[src/rtl/macguffin_pkg.sv]
// Shared MacGuffin S-box definitions: sizes, lookup types, S1..S8 contents and engine states.
package macguffin_pkg;

    localparam int unsigned NUM_SBOX   = 8;
    localparam int unsigned SBOX_IN_W  = 6;
    localparam int unsigned SBOX_OUT_W = 2;
    localparam int unsigned SBOX_SEL_W = 3;
    localparam int unsigned SBOX_DEPTH = 64;

    typedef logic [SBOX_IN_W-1:0]  sbox_in_t;
    typedef logic [SBOX_OUT_W-1:0] sbox_out_t;
    typedef logic [0:SBOX_DEPTH-1][SBOX_OUT_W-1:0] sbox_table_t;

    // Entry 0 of each table sits in the top two bits of its constant.
    localparam sbox_table_t SBOX_TABLE [NUM_SBOX] = '{
        128'h83D4_2CF9_682B_7D16_36A8_C305_D7BD_424B,
        128'hD1E8_4B72_36C9_A50F_9C63_1EB4_F027_8D5B,
        128'h9A36_E1C5_704B_D82F_6E19_B3A4_05DC_7F8E,
        128'h5C2B_F396_0AE7_148D_B7D0_6A3E_C925_81F6,
        128'h27F4_9BD0_C3A6_5E18_40BE_D712_6FA9_38C5,
        128'hB54E_0D92_7AF1_C638_1D8B_E46F_2C07_93AB,
        128'h1E79_A4C2_F058_3BD6_8C31_5F9A_E647_0DB2,
        128'hE0B7_5C1A_963F_D482_3A6D_07C9_B5E1_4F2B
    };

    typedef enum logic [1:0] {
        IDLE,
        RUN,
        DONE
    } sbox_eng_state_t;

endpackage

[src/rtl/macguffin_sbox_lane.sv]
// One S-box lookup lane: selects table S(sel_i+1) and returns its entry for word_i.
module macguffin_sbox_lane
    import macguffin_pkg::*;
(
    input  logic [SBOX_SEL_W-1:0] sel_i,
    input  sbox_in_t              word_i,
    output sbox_out_t             sbox_c_o
);

    assign sbox_c_o = SBOX_TABLE[sel_i][word_i];

endmodule

[src/rtl/macguffin_sbox_engine.sv]
// Time-multiplexed MacGuffin S-box layer: LANES lookups per cycle over the eight
// 6->2 S-boxes of a 48-bit word, valid/ready handshake on both sides.
module macguffin_sbox_engine
    import macguffin_pkg::*;
#(
    parameter int unsigned LANES = 4
) (
    input  logic                            clk,
    input  logic                            rst_n,
    input  logic                            in_valid,
    output logic                            in_ready,
    input  logic [NUM_SBOX*SBOX_IN_W-1:0]   in_data,
    output logic                            out_valid,
    input  logic                            out_ready,
    output logic [NUM_SBOX*SBOX_OUT_W-1:0]  out_data,
    output logic                            busy
);

    localparam int unsigned STEPS = NUM_SBOX / LANES;
    localparam int unsigned CNT_W = (STEPS > 1) ? $clog2(STEPS) : 1;

    if (!(LANES == 1 || LANES == 2 || LANES == 4 || LANES == 8)) begin : g_bad_lanes
        $error("macguffin_sbox_engine: LANES must be 1, 2, 4 or 8");
    end

    typedef logic [NUM_SBOX-1:0][SBOX_IN_W-1:0]  src_word_t;
    typedef logic [NUM_SBOX-1:0][SBOX_OUT_W-1:0] acc_word_t;

    sbox_eng_state_t state_q, state_d;
    logic [CNT_W-1:0] cnt_q, cnt_d;
    src_word_t        src_q, src_d;
    acc_word_t        acc_q, acc_d;
    logic             out_valid_q, out_valid_d;
    logic             busy_q, busy_d;

    logic [SBOX_SEL_W-1:0] fidx     [LANES];
    sbox_out_t             lane_out [LANES];

    // Lane j handles field cnt*LANES+j, which is also its S-box index.
    for (genvar j = 0; j < LANES; j++) begin : g_lane
        assign fidx[j] = SBOX_SEL_W'(32'(cnt_q) * LANES + 32'(j));

        macguffin_sbox_lane u_lane (
            .sel_i    (fidx[j]),
            .word_i   (src_q[fidx[j]]),
            .sbox_c_o (lane_out[j])
        );
    end

    always_ff @(posedge clk or negedge rst_n) begin
        if (!rst_n) begin
            state_q     <= IDLE;
            cnt_q       <= '0;
            src_q       <= '0;
            acc_q       <= '0;
            out_valid_q <= 1'b0;
            busy_q      <= 1'b0;
        end else begin
            state_q     <= state_d;
            cnt_q       <= cnt_d;
            src_q       <= src_d;
            acc_q       <= acc_d;
            out_valid_q <= out_valid_d;
            busy_q      <= busy_d;
        end
    end

    always_comb begin
        state_d = state_q;
        cnt_d   = cnt_q;
        src_d   = src_q;
        acc_d   = acc_q;

        case (state_q)
            IDLE: begin
                if (in_valid) begin
                    src_d   = in_data;
                    cnt_d   = '0;
                    state_d = RUN;
                end
            end
            RUN: begin
                for (int unsigned j = 0; j < LANES; j++) begin
                    acc_d[fidx[j]] = lane_out[j];
                end
                if (cnt_q == CNT_W'(STEPS - 1)) begin
                    cnt_d   = '0;
                    state_d = DONE;
                end else begin
                    cnt_d = cnt_q + CNT_W'(1);
                end
            end
            DONE: begin
                // Handoff and the next accept share the same edge.
                if (out_ready) begin
                    if (in_valid) begin
                        src_d   = in_data;
                        cnt_d   = '0;
                        state_d = RUN;
                    end else begin
                        state_d = IDLE;
                    end
                end
            end
            default: state_d = IDLE;
        endcase

        out_valid_d = (state_d == DONE);
        busy_d      = (state_d != IDLE);
    end

    assign in_ready  = (state_q == IDLE) || ((state_q == DONE) && out_ready);
    assign out_valid = out_valid_q;
    assign out_data  = acc_q;
    assign busy      = busy_q;

endmodule

[config.mk]
export PLATFORM = asap7
export DESIGN_NAME = macguffin_sbox_engine
export DESIGN_NICKNAME = d
export VERILOG_FILES = /design/src/rtl/macguffin_pkg.sv /design/src/rtl/macguffin_sbox_lane.sv /design/src/rtl/macguffin_sbox_engine.sv
export SDC_FILE = /design/constraint.sdc
export NUM_CORES = 1
export LEC_CHECK = 0
export BUFFER_PORTS_ARGS = -buffer_cell BUFx3_ASAP7_75t_R
export CAP_MARGIN = 20
export CORE_MARGIN = 2
export CORE_UTILIZATION = 41
export CORNER = BC
export CTS_BUF_LIST = BUFx4_ASAP7_75t_R BUFx8_ASAP7_75t_R
export DETAILED_ROUTE_END_ITERATION = 16
export PLACE_DENSITY = 0.73
export SLEW_MARGIN = 25
export SYNTH_ARGS = -nofsm -noshare
export SYNTH_HDL_FRONTEND = slang
export SYNTH_SLANG_ARGS = --single-unit
[constraint.sdc]
# times in ps, capacitances in fF
create_clock -name clk -period 210 [get_ports clk]
set_clock_uncertainty 5 [all_clocks]
set_input_delay 42 -clock clk [delete_from_list [all_inputs] [get_ports clk]]
set_output_delay 42 -clock clk [all_outputs]
set_load 1 [all_outputs]
==> results of run 1 <==
==> final cells by class <==
type | instances | area (µm²)
clock inverter | 1 | 0.07290
clock buffer | 14 | 1.648
fill | 1082 | 87.10
sequential | 68 | 25.78
inverter | 52 | 2.304
timing repair buffer | 267 | 25.63
tie | 68 | 2.974
multi-input combinational | 517 | 53.13
tap | 104 | 3.033
==> state kept, by name, indices dropped and copies added, names as in the netlist <==
name       cells
busy           1
cnt_q          1
out_data      16
out_valid      1
src_q         48
state_q        1
==> worst register-to-register path, stage by stage (launching register included) <==
cell	delay [ps]
DFFASRHQNx1_ASAP7_75t_R	45
BUFx3_ASAP7_75t_R	19
BUFx6f_ASAP7_75t_R	17
BUFx6f_ASAP7_75t_R	14
NAND2x2_ASAP7_75t_R	8
BUFx3_ASAP7_75t_R	16
OA21x2_ASAP7_75t_R	16
AO221x1_ASAP7_75t_R	23
OA211x2_ASAP7_75t_R	22
OR4x1_ASAP7_75t_R	30
AND3x1_ASAP7_75t_R	15
AO21x2_ASAP7_75t_R	17
==> Yosys cell counts (2+ instances only) <==
cell / n / area share, %
OR2x2_ASAP7_75t_R: 10 / 1.0
XOR2x2_ASAP7_75t_R: 6 / 1.1
AO31x2_ASAP7_75t_R: 2 / 0.54
AND5x1_ASAP7_75t_R: 2 / 0.27
OAI21x1_ASAP7_75t_R: 11 / 1.5
BUFx3_ASAP7_75t_R: 9 / 0.92
NOR3x1_ASAP7_75t_R: 2 / 0.37
MAJx2_ASAP7_75t_R: 2 / 0.31
BUFx2_ASAP7_75t_R: 49 / 4.2
OR4x1_ASAP7_75t_R: 12 / 1.4
AO22x1_ASAP7_75t_R: 7 / 1.1
AO21x2_ASAP7_75t_R: 3 / 0.36
INVx1_ASAP7_75t_R: 51 / 2.6
DFFASRHQNx1_ASAP7_75t_R: 68 / 30
OA21x2_ASAP7_75t_R: 28 / 3.3
OA31x2_ASAP7_75t_R: 4 / 1.0
OA22x2_ASAP7_75t_R: 2 / 0.34
OA211x2_ASAP7_75t_R: 32 / 4.4
AND2x2_ASAP7_75t_R: 44 / 4.5
AO32x1_ASAP7_75t_R: 11 / 1.5
OR3x1_ASAP7_75t_R: 42 / 4.3
XNOR2x2_ASAP7_75t_R: 11 / 2.1
AO221x1_ASAP7_75t_R: 13 / 2.2
AO21x1_ASAP7_75t_R: 96 / 9.8
AND3x1_ASAP7_75t_R: 58 / 5.9
AOI21x1_ASAP7_75t_R: 22 / 3.0
BUFx6f_ASAP7_75t_R: 2 / 0.34
AND4x1_ASAP7_75t_R: 4 / 0.48
NOR2x1_ASAP7_75t_R: 39 / 4.0
AOI211x1_ASAP7_75t_R: 5 / 1.0
NAND2x1_ASAP7_75t_R: 39 / 4.0
OAI22x1_ASAP7_75t_R: 4 / 0.68
==> report_power, final <==
part,leakage (nW),switching (mW),internal (mW)
logic,58.8,2.35,2.96
clock network,1.34,0.171,0.190
registers,7.89,0.220,0.844
==> cell families (layout without fill, tap and decap cells) <==
kind of cell,Yosys count,in the layout,synth area share [%]
AO/OA/AOI/OAI,241,241,30.99
XOR/XNOR,17,17,3.180
adder cells (fa/ha/maj),2,2,0.3061
buffers and inverters,113,334,8.401
flip-flops,68,68,30.07
other,1,68,0.05102
AND/OR/NAND/NOR,257,257,27.01
==> worst max path at each step <==
stage | depth (start not counted) | from | end | slack (ps)
5_1_grt | 11 | cnt_q | out_data[9] | -45
2_1_floorplan | 9 | cnt_q | out_data[8] | -34
4_1_cts | 11 | cnt_q | out_data[9] | -35
6_report | 11 | cnt_q | out_data[9] | -41
3_3_place_gp | 9 | cnt_q | out_data[4] | -36
3_5_place_dp | 9 | cnt_q | out_data[4] | -38
==> through the flow <==
| stage | power (mW) | cell area (µm²) | utilization [%] | hold WS [ps] |
|---|---|---|---|---|
| 6_report | 6.730 | 114.6 | 56.81 | 6.045 |
| 5_1_grt | 6.956 | 114.6 | 56.81 | 5.416 |
| 4_1_cts | 6.600 | 113.1 | 56.10 | 0.1247 |
| 3_5_place_dp | 6.018 | 107.1 | 53.13 | 40.32 |
| 3_3_place_gp | 5.992 | 107.1 | 53.13 | 38.88 |
| 2_1_floorplan | 4.775 | 88.92 | - | 20.10 |
==> metal layers <==
metal / vias to the layer above / wire length, µm / part of all wire (%)
M6: 0 / 0 / 0
M4: 45 / 261 / 12
M2: 4204 / 886 / 40
M7: - / 0 / 0
M3: 544 / 1026 / 46
M1: 2978 / - / -
M5: 0 / 42 / 1.9
==> what timing repair did <==
item                                   in CTS  in global routing
endpoints found under the hold margin      24                  3
gates cloned                                4                  0
pin swaps                                  18                 10
setup endpoints to repair                  17                 17
setup buffers                              16                 11
gates resized for setup                    26                  6
hold buffers                               19                  3
==> metrics list, run 1 <==
- The flow ran to the end, but the final reports show violations.
* Violations in the final reports: setup timing
- Data on the critical path arrives at its endpoint at 288 ps.
* Endpoint of the worst register-to-register path: out_data[9]
* Final setup margin: -40.59 ps
- For the worst flop-to-flop path, the logic depth is 11.
- In this run the vertical extent of the chip is 18.46 µm.
- First DRT Iteration DRCs: 205
- Number of H-tree levels: 3
- CP endpoint kind: register
* Number of distinct library cell variants in the gate-level netlist after synthesis: 41
- Routed WL: 2217 µm
- 0 antenna diodes ended up in the layout.
* Accumulated negative setup slack: -510.2 ps
- Most common cell after layout, fill and taps aside: BUFx3_ASAP7_75t_R
- Gate count of the mapped netlist: 699
- Fraction of layout cells with a size suffix above 1: 44.58%
- Pins Over Slew Limit: 0
* M4 Resource Use GR: 2.129%
- Tightest Pin Transition: 99.78 ps
- Count of warnings emitted by yosys: 1
- Global routing finished with a remaining overflow of 0.
* Category of the worst setup path launch point: register
- Peak VDD IR: 12530 µV
- GR Util M2: 19.42%
- Global routing consumed, over all layers together, 7.741% of the routing resources.
- Clock insertion delay at the later pin of the skew report: 47 ps
- After the last flow step, the layout net total stands at 1035.
- Commonest cells after routing, fill and taps aside: BUFx3_ASAP7_75t_R (208), AO21x1_ASAP7_75t_R (93), DFFASRHQNx1_ASAP7_75t_R (68), TIEHIx1_ASAP7_75t_R (68), AND3x1_ASAP7_75t_R (58)
- Timing analysis after detailed placement gives a worst setup slack of -38.34 ps.
- Setup violations remaining at the end of the flow were counted as 16.
* Routed via count: 7771
- The number of global-route vias before repair is 6949.
* Time the final worst path needs with I/O delays and setup: 250.6 ps
* Maximum operating frequency: 3991 MHz
* Setup repair after global routing missed its margin: true
- Synthesis-stage register bit count: 68
- After floorplanning, the core was divided into 52 placement rows.
- Clock root buffer: BUFx4_ASAP7_75t_R
- Die Outline Area: 340.8 µm²
- Data required time at the worst endpoint: 248 ps
- TritonCTS clock tree: built
- Synth-to-Final Area Change: 33.64%
- CP max-delay cell: DFFASRHQNx1_ASAP7_75t_R
* Post-synthesis cell area: 85.73 µm²
* Maximum number of pins on one net before global-route repair: 36
- Maximum number of buffers from clock root to sink: 2
- Maximum fanout count along the critical path: 7
- On the critical path the largest part of the delay comes from compound AO/OA/AOI/OAI gates.
- Total of buffers placed on input and output ports: 70
- In the global route stage, M3 resource usage came out at 14.47%.
- Beginning of the worst register-to-register path: cnt_q
- For this run, the slowest stage of the critical path takes 45 ps.
* I/O pin count: 71
- Remaining design rule violation count: 0
- Clock Pin Slew Worst Setup and Hold Paths: 17 ps
- Max-cap violations in this run came to 0.
- Counting flops with an async set or reset pin after synthesis yields a share of 100.0%.
* DIE WIDTH: 18.46 µm
- Core Area: 201.7 µm²
- Max transition margin: 68.82%
- Dividing the detail-routed via count by the number of cells gives 7.123.
- Count of antenna-violating nets left after detailed routing: 0
- For this design, the sink count on the clock tree is 68.
- Among all flip-flop cells after synthesis, the most frequent one is DFFASRHQNx1_ASAP7_75t_R.
* HPWL reported at the end of detailed placement: 1729 µm
* Pleak: 67.99 nW
- Global-route layer with the greatest usage: M2
- Cts bufs inserted: 9
* WP buf/inv: 4
* Placed cells: 1023
* Effective utilization at floorplan: 42.51%
- In this run the worst hold path is classified as primary input to async pin.
- At the end of routability-driven placement, the weighted congestion stood at 0.5994.
- Period utilization: 119.3%
* Power density of the placed cells: 58740 nW/µm²
- Internal reg-to-reg setup slack: -41 ps
- Average wire per standard cell: 2.032 µm
- The signal on the critical path passes through BUFx3 > BUFx6f > BUFx6f > NAND2x2 > BUFx3 > OA21x2 > AO221x1 > OA211x2 > OR4x1 > AND3x1 > AO21x2.
- Wire length of the first global-routing pass: 3504 µm
- Synthesized area per cell: 0.1226 µm²
- Sequential cells were found to cover 30.07% of the synthesized design area.
* Hold Violations, Final: 0
- For this run, the number of standard cells in the final layout without fillers is 1091.
- Type of the setup path with the least slack: register to register
- Number of detailed-route iterations in the first pass: 4
(Power assumes the default switching activity.)
==> inputs of run 2 (changes only) <==
CAP_MARGIN = 0   (was 20)
CTS_BUF_LIST = unset   (was BUFx4_ASAP7_75t_R BUFx8_ASAP7_75t_R)
==> run 2 against run 1 <==
Effect of this change:
- the run still ends with setup timing unresolved
- sequential share of layout area barely moved
- register-to-register slack barely moved
- setup slack improved by 0.50 ps
- critical path type unchanged
- largest cell class unchanged
==> metrics list, run 2 (synthesis results as in run 1) <==
- Status: finished with violations
* Violations in the final reports: setup timing
- Die Span Y: 18.46 µm (unchanged)
* Period utilization: 119.1% (-0.24 points)
- The number of standard cells in the final layout excluding fillers came to 1091 (unchanged).
- The diode insertion count for antenna repair is 0 (unchanged).
* Count of antenna-violating nets left after detailed routing: 0 (unchanged)
- The overall power is 6.715 mW (-0.22%).
* First DRT Iteration DRCs: 179 (-13%)
- Pins Over Slew Limit: 0 (unchanged)
* Total of buffers placed on input and output ports: 70 (unchanged)
- The clock network fraction of total power came to 5.2% (-0.2 points).
- CP endpoint kind: register
- Clock insertion delay at the later pin of the skew report: 47 ps (about the same)
- src_q holds more flip-flops than any other register.
- Wire length of the first global-routing pass: 3502 µm (about the same)
- Internal reg-to-reg setup slack: -40 ps (about the same)
* Cell-internal power: 3.980 mW (-0.26%)
- The largest net degree at the start of global routing was 36 (unchanged).
* Kind of path behind the tightest hold check: primary input to async pin
- Maximum operating frequency: 3999 MHz (+0.20%)
- Worst Setup Slack post-DPL: -38.34 ps (unchanged)
- The relative slew slack was 69.67% (+0.85 points).
* Total GRT Usage: 7.727% (-0.014 points)
- Total net switching power: 2.735 mW (-0.16%)
- The transition at the pin with the smallest max-transition slack was 97.05 ps (-2.725 ps).
- Core Area: 201.7 µm² (unchanged)
- The total setup violations reported at the end of the flow is 16 (unchanged).
- The data arrival time of the critical path is 288 ps (about the same).
- I/O pin count: 71 (unchanged)
* Remaining design rule violation count: 0 (unchanged)
* Net switching share of the total power: 40.73% (about the same)
- The library cell used most frequently in the layout, excluding fill and tap cells, is BUFx3_ASAP7_75t_R.
* Via count of the first global-routing pass: 6946 (-0.043%)
- The share of power burned in registers was 15.8% (about the same).
- Cts bufs inserted: 9 (unchanged)
- Number of detailed-route iterations in the first pass: 4 (unchanged)
* Combinational power share: 79.0% (+0.2 points)
- The total global routing overflow came to 0 (unchanged).
- STA classifies the critical path startpoint as a register.
* Weighted congestion reported at the end of routability-driven placement: 0.5994 (unchanged)
- In the layout the commonest cells are BUFx3_ASAP7_75t_R (208), AO21x1_ASAP7_75t_R (93), DFFASRHQNx1_ASAP7_75t_R (68), TIEHIx1_ASAP7_75t_R (68), AND3x1_ASAP7_75t_R (58).
- Data required time at the worst endpoint: 248 ps (about the same)
- The shortest period the worst path allows was 250.1 ps (-0.5030 ps).
- The startpoint identified for the worst register-to-register timing path is cnt_q.
* TritonCTS clock tree: built
* Clock Pin Slew Worst Setup and Hold Paths: 16 ps (about the same)
* Clock sink total: 68 (unchanged)
- The starting density of the core was 42.51% (unchanged).
- The via count normalized by instance count was 7.131 (+0.12%).
- The power density relative to cell area came to 58640 nW/µm² (-0.16%).
- The standby leakage power was 67.92 nW (about the same).
* Number of H-tree levels: 3 (unchanged)
- In this run the critical register-to-register path is captured at out_data[9].
- Flip-flop count of the largest register after layout: 48 (unchanged)
* Fraction of layout cells with a size suffix above 1: 44.58% (unchanged)
* Maximum number of buffers from clock root to sink: 2 (unchanged)
- The placed wire-length estimate was 1729 µm (unchanged).
- Placed cells: 1023 (unchanged)
- Max cap viols: 0 (unchanged)
- The depth of the most critical reg-to-reg path was 11 (unchanged).
- Synth-to-Final Area Change: 33.57% (about the same)
- Number of nets in the final layout: 1035 (unchanged)
* Cell row count: 52 (unchanged)
- The detailed-route wire length per cell came to 2.027 µm (-0.23%).
* Routed via count: 7780 (+0.12%)
- DIE WIDTH: 18.46 µm (unchanged)
- Peak VDD IR: 12510 µV (-0.15%)
- Routed WL: 2212 µm (-0.23%)
- Clock root buffer: BUFx4_ASAP7_75t_R
- Final setup margin: -40.09 ps (+0.5030 ps)
* Maximum fanout count along the critical path: 7 (unchanged)
- The full die area was 340.8 µm² (unchanged).
- Setup repair after global routing could not meet its margin everywhere.
* Hold Violations, Final: 0 (unchanged)
- The critical path is of the register to register type.
-- run 2: power groups by stage --
stage	logic [mW]	clock network (mW)	registers, mW
after CTS	5.17	0.354	1.06
after global routing	5.50	0.370	1.08
after detailed placement	4.94	0	1.08
final	5.30	0.349	1.06
after floorplan	3.75	0	1.02
after global placement	4.92	0	1.08
-- run 2: layout make-up --
type                       instances  area [µm²]
inverter                          52       2.304
clock inverter                     1     0.07290
tie                               68       2.974
fill                            1084       87.16
clock buffer                      14       1.589
timing repair buffer             267       25.63
multi-input combinational        517       53.13
tap                              104       3.033
sequential                        68       25.78
-- run 2: metrics by stage --
stage / util (%) / TNS [ps] / instance area, µm² / hold WS (ps)
after floorplan: - / -449.1 / 88.92 / 20.10
after global placement: 53.13 / -509.2 / 107.1 / 38.88
after detailed placement: 53.13 / -529.5 / 107.1 / 40.32
after CTS: 56.07 / -435.5 / 113.1 / 0.2113
after global routing: 56.78 / -594.4 / 114.5 / 5.557
final: 56.78 / -505.7 / 114.5 / 5.908
-- run 2: worst max-delay path by stage --
stage / start / end / slack, ps
6_report: cnt_q / out_data[9] / -40
4_1_cts: cnt_q / out_data[9] / -35
3_3_place_gp: cnt_q / out_data[4] / -36
3_5_place_dp: cnt_q / out_data[4] / -38
2_1_floorplan: cnt_q / out_data[8] / -34
5_1_grt: cnt_q / out_data[9] / -45
-- run 2: metal layers --
metal	wire length [µm]	track usage [%]	up-vias
M1	-	-	2978
M2	873	19.41	4214
M3	1026	14.47	545
M4	268	2.095	43
M5	43	1.697	0
M6	0	0	0
M7	0	0	-
-- run 2: what timing repair did --
action | in CTS | in global routing
resized for setup | 26 | 6
endpoints found under the setup margin | 17 | 17
setup buffers | 16 | 11
hold endpoints to repair | 24 | 3
gates cloned | 4 | 0
pin swaps | 18 | 10
hold buffers | 19 | 3
-- run 2: critical path, cell delays in order (launching register included) --
cell and delay [ps]:
DFFASRHQNx1_ASAP7_75t_R 45, BUFx3_ASAP7_75t_R 18, BUFx6f_ASAP7_75t_R 16, BUFx6f_ASAP7_75t_R 13
NAND2x2_ASAP7_75t_R 7, BUFx3_ASAP7_75t_R 15, OA21x2_ASAP7_75t_R 16, AO221x1_ASAP7_75t_R 23
OA211x2_ASAP7_75t_R 22, OR4x1_ASAP7_75t_R 30, AND3x1_ASAP7_75t_R 14, AO21x2_ASAP7_75t_R 17
==> inputs of run 3 (changes only) <==
ABC_AREA = 1   (was unset)
==> run 3 against run 2 <==
Effect of this change:
- the run still ends with setup timing unresolved
- die area increased by 3.6%
- highest routed layer unchanged
- register-to-register slack gained 13 ps
- critical endpoint is now out_data[1]
- critical path type unchanged
- first-iteration DRC count decreased by 21%
- synthesized area increased by 4.6%
- count of clock-buffer cells in the layout is 2 lower
- global-route usage is 0.22 points lower
- sequential cell count unchanged
==> metrics list, run 3 <==
- The flow ran to the end, but the final reports show violations.
* Violations in the final reports: setup timing
- The biggest cell delay along the critical path is 50 ps (+6 ps).
- Max transition margin: 71.68% (+2.0 points)
- Remaining design rule violation count: 0 (unchanged)
- The placement-stage cell area is 113.6 µm² (+6.0%).
- Ranked by flip-flop count, first place goes to src_q.
- GRT Residual Overflow: 0 (unchanged)
- Category of the worst setup path launch point: register
- Largest delay contributor family on the critical path: buffers and inverters
- CTS placed an instance of BUFx4_ASAP7_75t_R at the clock tree root.
- Gate count of the mapped netlist: 757 (+8.3%)
- The library cell used most frequently in the layout, excluding fill and tap cells, is BUFx3_ASAP7_75t_R.
- The register bit total from synthesis was 68 (unchanged).
* Commonest cells after routing, fill and taps aside: BUFx3_ASAP7_75t_R (202), NAND2x1_ASAP7_75t_R (120), NOR2x1_ASAP7_75t_R (98), AOI21x1_ASAP7_75t_R (82), OAI21x1_ASAP7_75t_R (82)
- The max-capacitance violation count is 0 (unchanged).
* Fill cell total of the finished layout: 1125 (+3.8%)
- HPWL reported at the end of detailed placement: 1708 µm (-1.2%)
* Hold Violations, Final: 0 (unchanged)
* Number of distinct library cell variants in the gate-level netlist after synthesis: 30 (-27%)
- The worst hold path belongs to the class primary input to register.
* Number of nets in the final layout: 1118 (+8.0%)
- The worst-path maximum fanout is 7 (unchanged).
* Clock Pin Slew Worst Setup and Hold Paths: 20 ps (+3 ps)
* Final-report setup violation count: 17 (+1)
* Time the final worst path needs with I/O delays and setup: 237.2 ps (-12.90 ps)
- STA classifies the critical path endpoint as a register.
- TritonCTS built the clock tree.
- The total detailed-routing wirelength was 2145 µm (-3.0%).
- Pins Over Slew Limit: 0 (unchanged)
* Worst path arrival time: 267 ps (-21 ps)
- Share of async-settable or async-resettable flops after synthesis: 100.0% (unchanged)
- Routed via count: 7475 (-3.9%)
- Worst Setup Slack post-DPL: -27.27 ps (+11.07 ps)
- The total buffers and inverters traversed by the critical path is 4 (unchanged).
- Synth-to-Final Area Change: 35.31%
- Mean number of vias per cell: 6.340 (-11%)
- Number of H-tree levels: 3 (unchanged)
- Average wire per standard cell: 1.819 µm (-10%)
- The final cycle utilization of the critical path is 113.0% (-6.1 points).
- The number of core rows was 54 (+3.8%).
- Synthesized area per cell: 0.1185 µm² (-3.4%)
* CP cell instances: BUFx6f > INVx8 > NAND2x2 > NAND2x2 > BUFx6f > BUFx3 > AO21x1 > OAI21x1 > AOI21x1 > NAND2x1 > NAND2x1 > NAND2x1 > AOI21x1
- Core Area: 214.2 µm² (+6.2%)
- Maximum operating frequency: 4216 MHz (+5.4%)
* Number of detailed-route iterations in the first pass: 4 (unchanged)
- Post-synthesis cell area: 89.68 µm² (+4.6%)
- Type of the setup path with the least slack: register to register
- Cts bufs inserted: 9 (unchanged)
- The remaining antenna violation count after routing is 0 (unchanged).
- Tightest Pin Transition: 90.63 ps (-6.427 ps)
- Area of all sequential standard cells: 25.78 µm² (unchanged)
- The synthesis warning total came to 1 (unchanged).
* Maximum number of buffers from clock root to sink: 2 (unchanged)
- By instance count, the leading cell after synthesis is NAND2x1_ASAP7_75t_R.
- The number of global-route vias before repair came to 7035 (+1.3%).
- For this design, the slowest cell found on the critical path is DFFASRHQNx1_ASAP7_75t_R.
- The height of the die came to 18.79 µm (+1.8%).
- The CTS sink count is 68 (unchanged).
* First DRT Iteration DRCs: 141 (-21%)
- Largest cells by area after synthesis: DFFASRHQNx1_ASAP7_75t_R (29%), NAND2x1_ASAP7_75t_R (13%), AOI21x1_ASAP7_75t_R (11%)
- Total of buffers placed on input and output ports: 70 (unchanged)
* Weighted congestion reported at the end of routability-driven placement: 0.6022 (+0.47%)
* Cell types with the highest counts after synthesis: NAND2x1_ASAP7_75t_R (134), NOR2x1_ASAP7_75t_R (107), INVx1_ASAP7_75t_R (85)
* Total GRT Usage: 7.510% (-0.22 points)
- Post-route cell area: 121.3 µm² (+6.0%)
- The area fraction of the dominant cell type after synthesis came to 28.74% (-1.3 points).
- The sequential-to-total area share from yosys stat was 28.74% (-1.3 points).
- Summed over all instances, the cell type with the most area after synthesis is DFFASRHQNx1_ASAP7_75t_R.
- Die Outline Area: 353.0 µm² (+3.6%)
- Effective utilization at floorplan: 41.88% (-0.63 points)
* Clock insertion delay at the later pin of the skew report: 49 ps (+2 ps)
- Among all flip-flop cells after synthesis, the most frequent one is DFFASRHQNx1_ASAP7_75t_R.
- The final worst-path setup slack was -27.20 ps (+12.90 ps).
- Counting stages on the worst path, the most repeated cell is NAND2x1_ASAP7_75t_R.
- Fraction of layout cells with a size suffix above 1: 33.80% (-11 points)
* Flip-flop count of the largest register after layout: 48 (unchanged)
* ANT cells: 0 (unchanged)
- Data required time at the worst endpoint: 239 ps (-8 ps)
- I/O pin count: 71 (unchanged)
* DIE WIDTH: 18.79 µm (+1.8%)
- Setup repair after global routing could not meet its margin everywhere.
- Wire length of the first global-routing pass: 3434 µm (-1.9%)
- The final setup TNS came to -408.4 ps (+97.31 ps).
- The footprint of the multi-input gates came to 57.33 µm² (+7.9%).
* Maximum number of pins on one net before global-route repair: 32 (-11%)
## run 3: repair_timing
action / 4_1_cts / 5_1_grt
pin swaps: 2 / 5
cloned: 3 / 3
setup buffers: 10 / 6
hold buffers: 19 / 1
resized for setup: 38 / 15
endpoints found under the hold margin: 33 / 1
endpoints found under the setup margin: 44 / 47
## run 3: path summary, 6_finish.rpt
path | startpoint | endpoint | slack [ps] | cells after the start
setup / recovery | cnt_q | out_data[1] | -27 | 13
hold / removal | in_data[27] | src_q[27] | 8 | 3
setup reg to reg | cnt_q | out_data[1] | -27 | 13
hold reg to reg | out_data[9] | out_data[9] | 43 | 3
max in group asynchronous | rst_n | src_q[22] | 122 | 4
min in group asynchronous | rst_n | out_data[11] | 11 | 3
## run 3: per-stage QoR
step | hold WS, ps | std cells | utilization (%)
3_5_place_dp | 43.19 | 1121 | 53.04
6_report | 7.806 | 1179 | 56.67
5_1_grt | 5.108 | 1179 | 56.67
3_3_place_gp | 42.77 | 1121 | 53.04
2_1_floorplan | 20.10 | 824 | -
4_1_cts | 4.836 | 1169 | 55.94
## run 3: cells by family after synthesis
family,share of synthesized area [%]
flip-flops,28.74
XOR/XNOR,0.1788
buffers and inverters,9.153
other,0.04877
AND/OR/NAND/NOR,30.87
AO/OA/AOI/OAI,31.00
## run 3: cell type report
class / instances / share of cell area, %
clock buffers: 12 / 1.238
clock inverters: 4 / 0.2884
inverters: 93 / 3.701
tie cells: 68 / 2.451
well taps: 108 / 2.595
flip-flops and latches: 68 / 21.24
multi-input cells: 560 / 47.24
repair inverters: 1 / 0.07209
repair buffers: 265 / 21.17
## run 3: worst min-delay path, cell delays in order
cell	delay (ps)
BUFx3_ASAP7_75t_R	10
AND3x1_ASAP7_75t_R	11
AO21x1_ASAP7_75t_R	12
## run 3: per-layer routing
metal	wire [µm]	GRT usage [%]	vias to the layer above	share of wire, %
M1	-	-	3002	-
M2	805	17.14	4087	38
M3	1085	15.54	338	51
M4	200	2.283	48	9.3
M5	53	1.428	0	2.5
M6	0	0	0	0
M7	0	0	-	0
Power of run 3 is left out: the tool's default activity adds up to more than one toggle a clock period on the data nets, which glitch-free logic cannot reach.
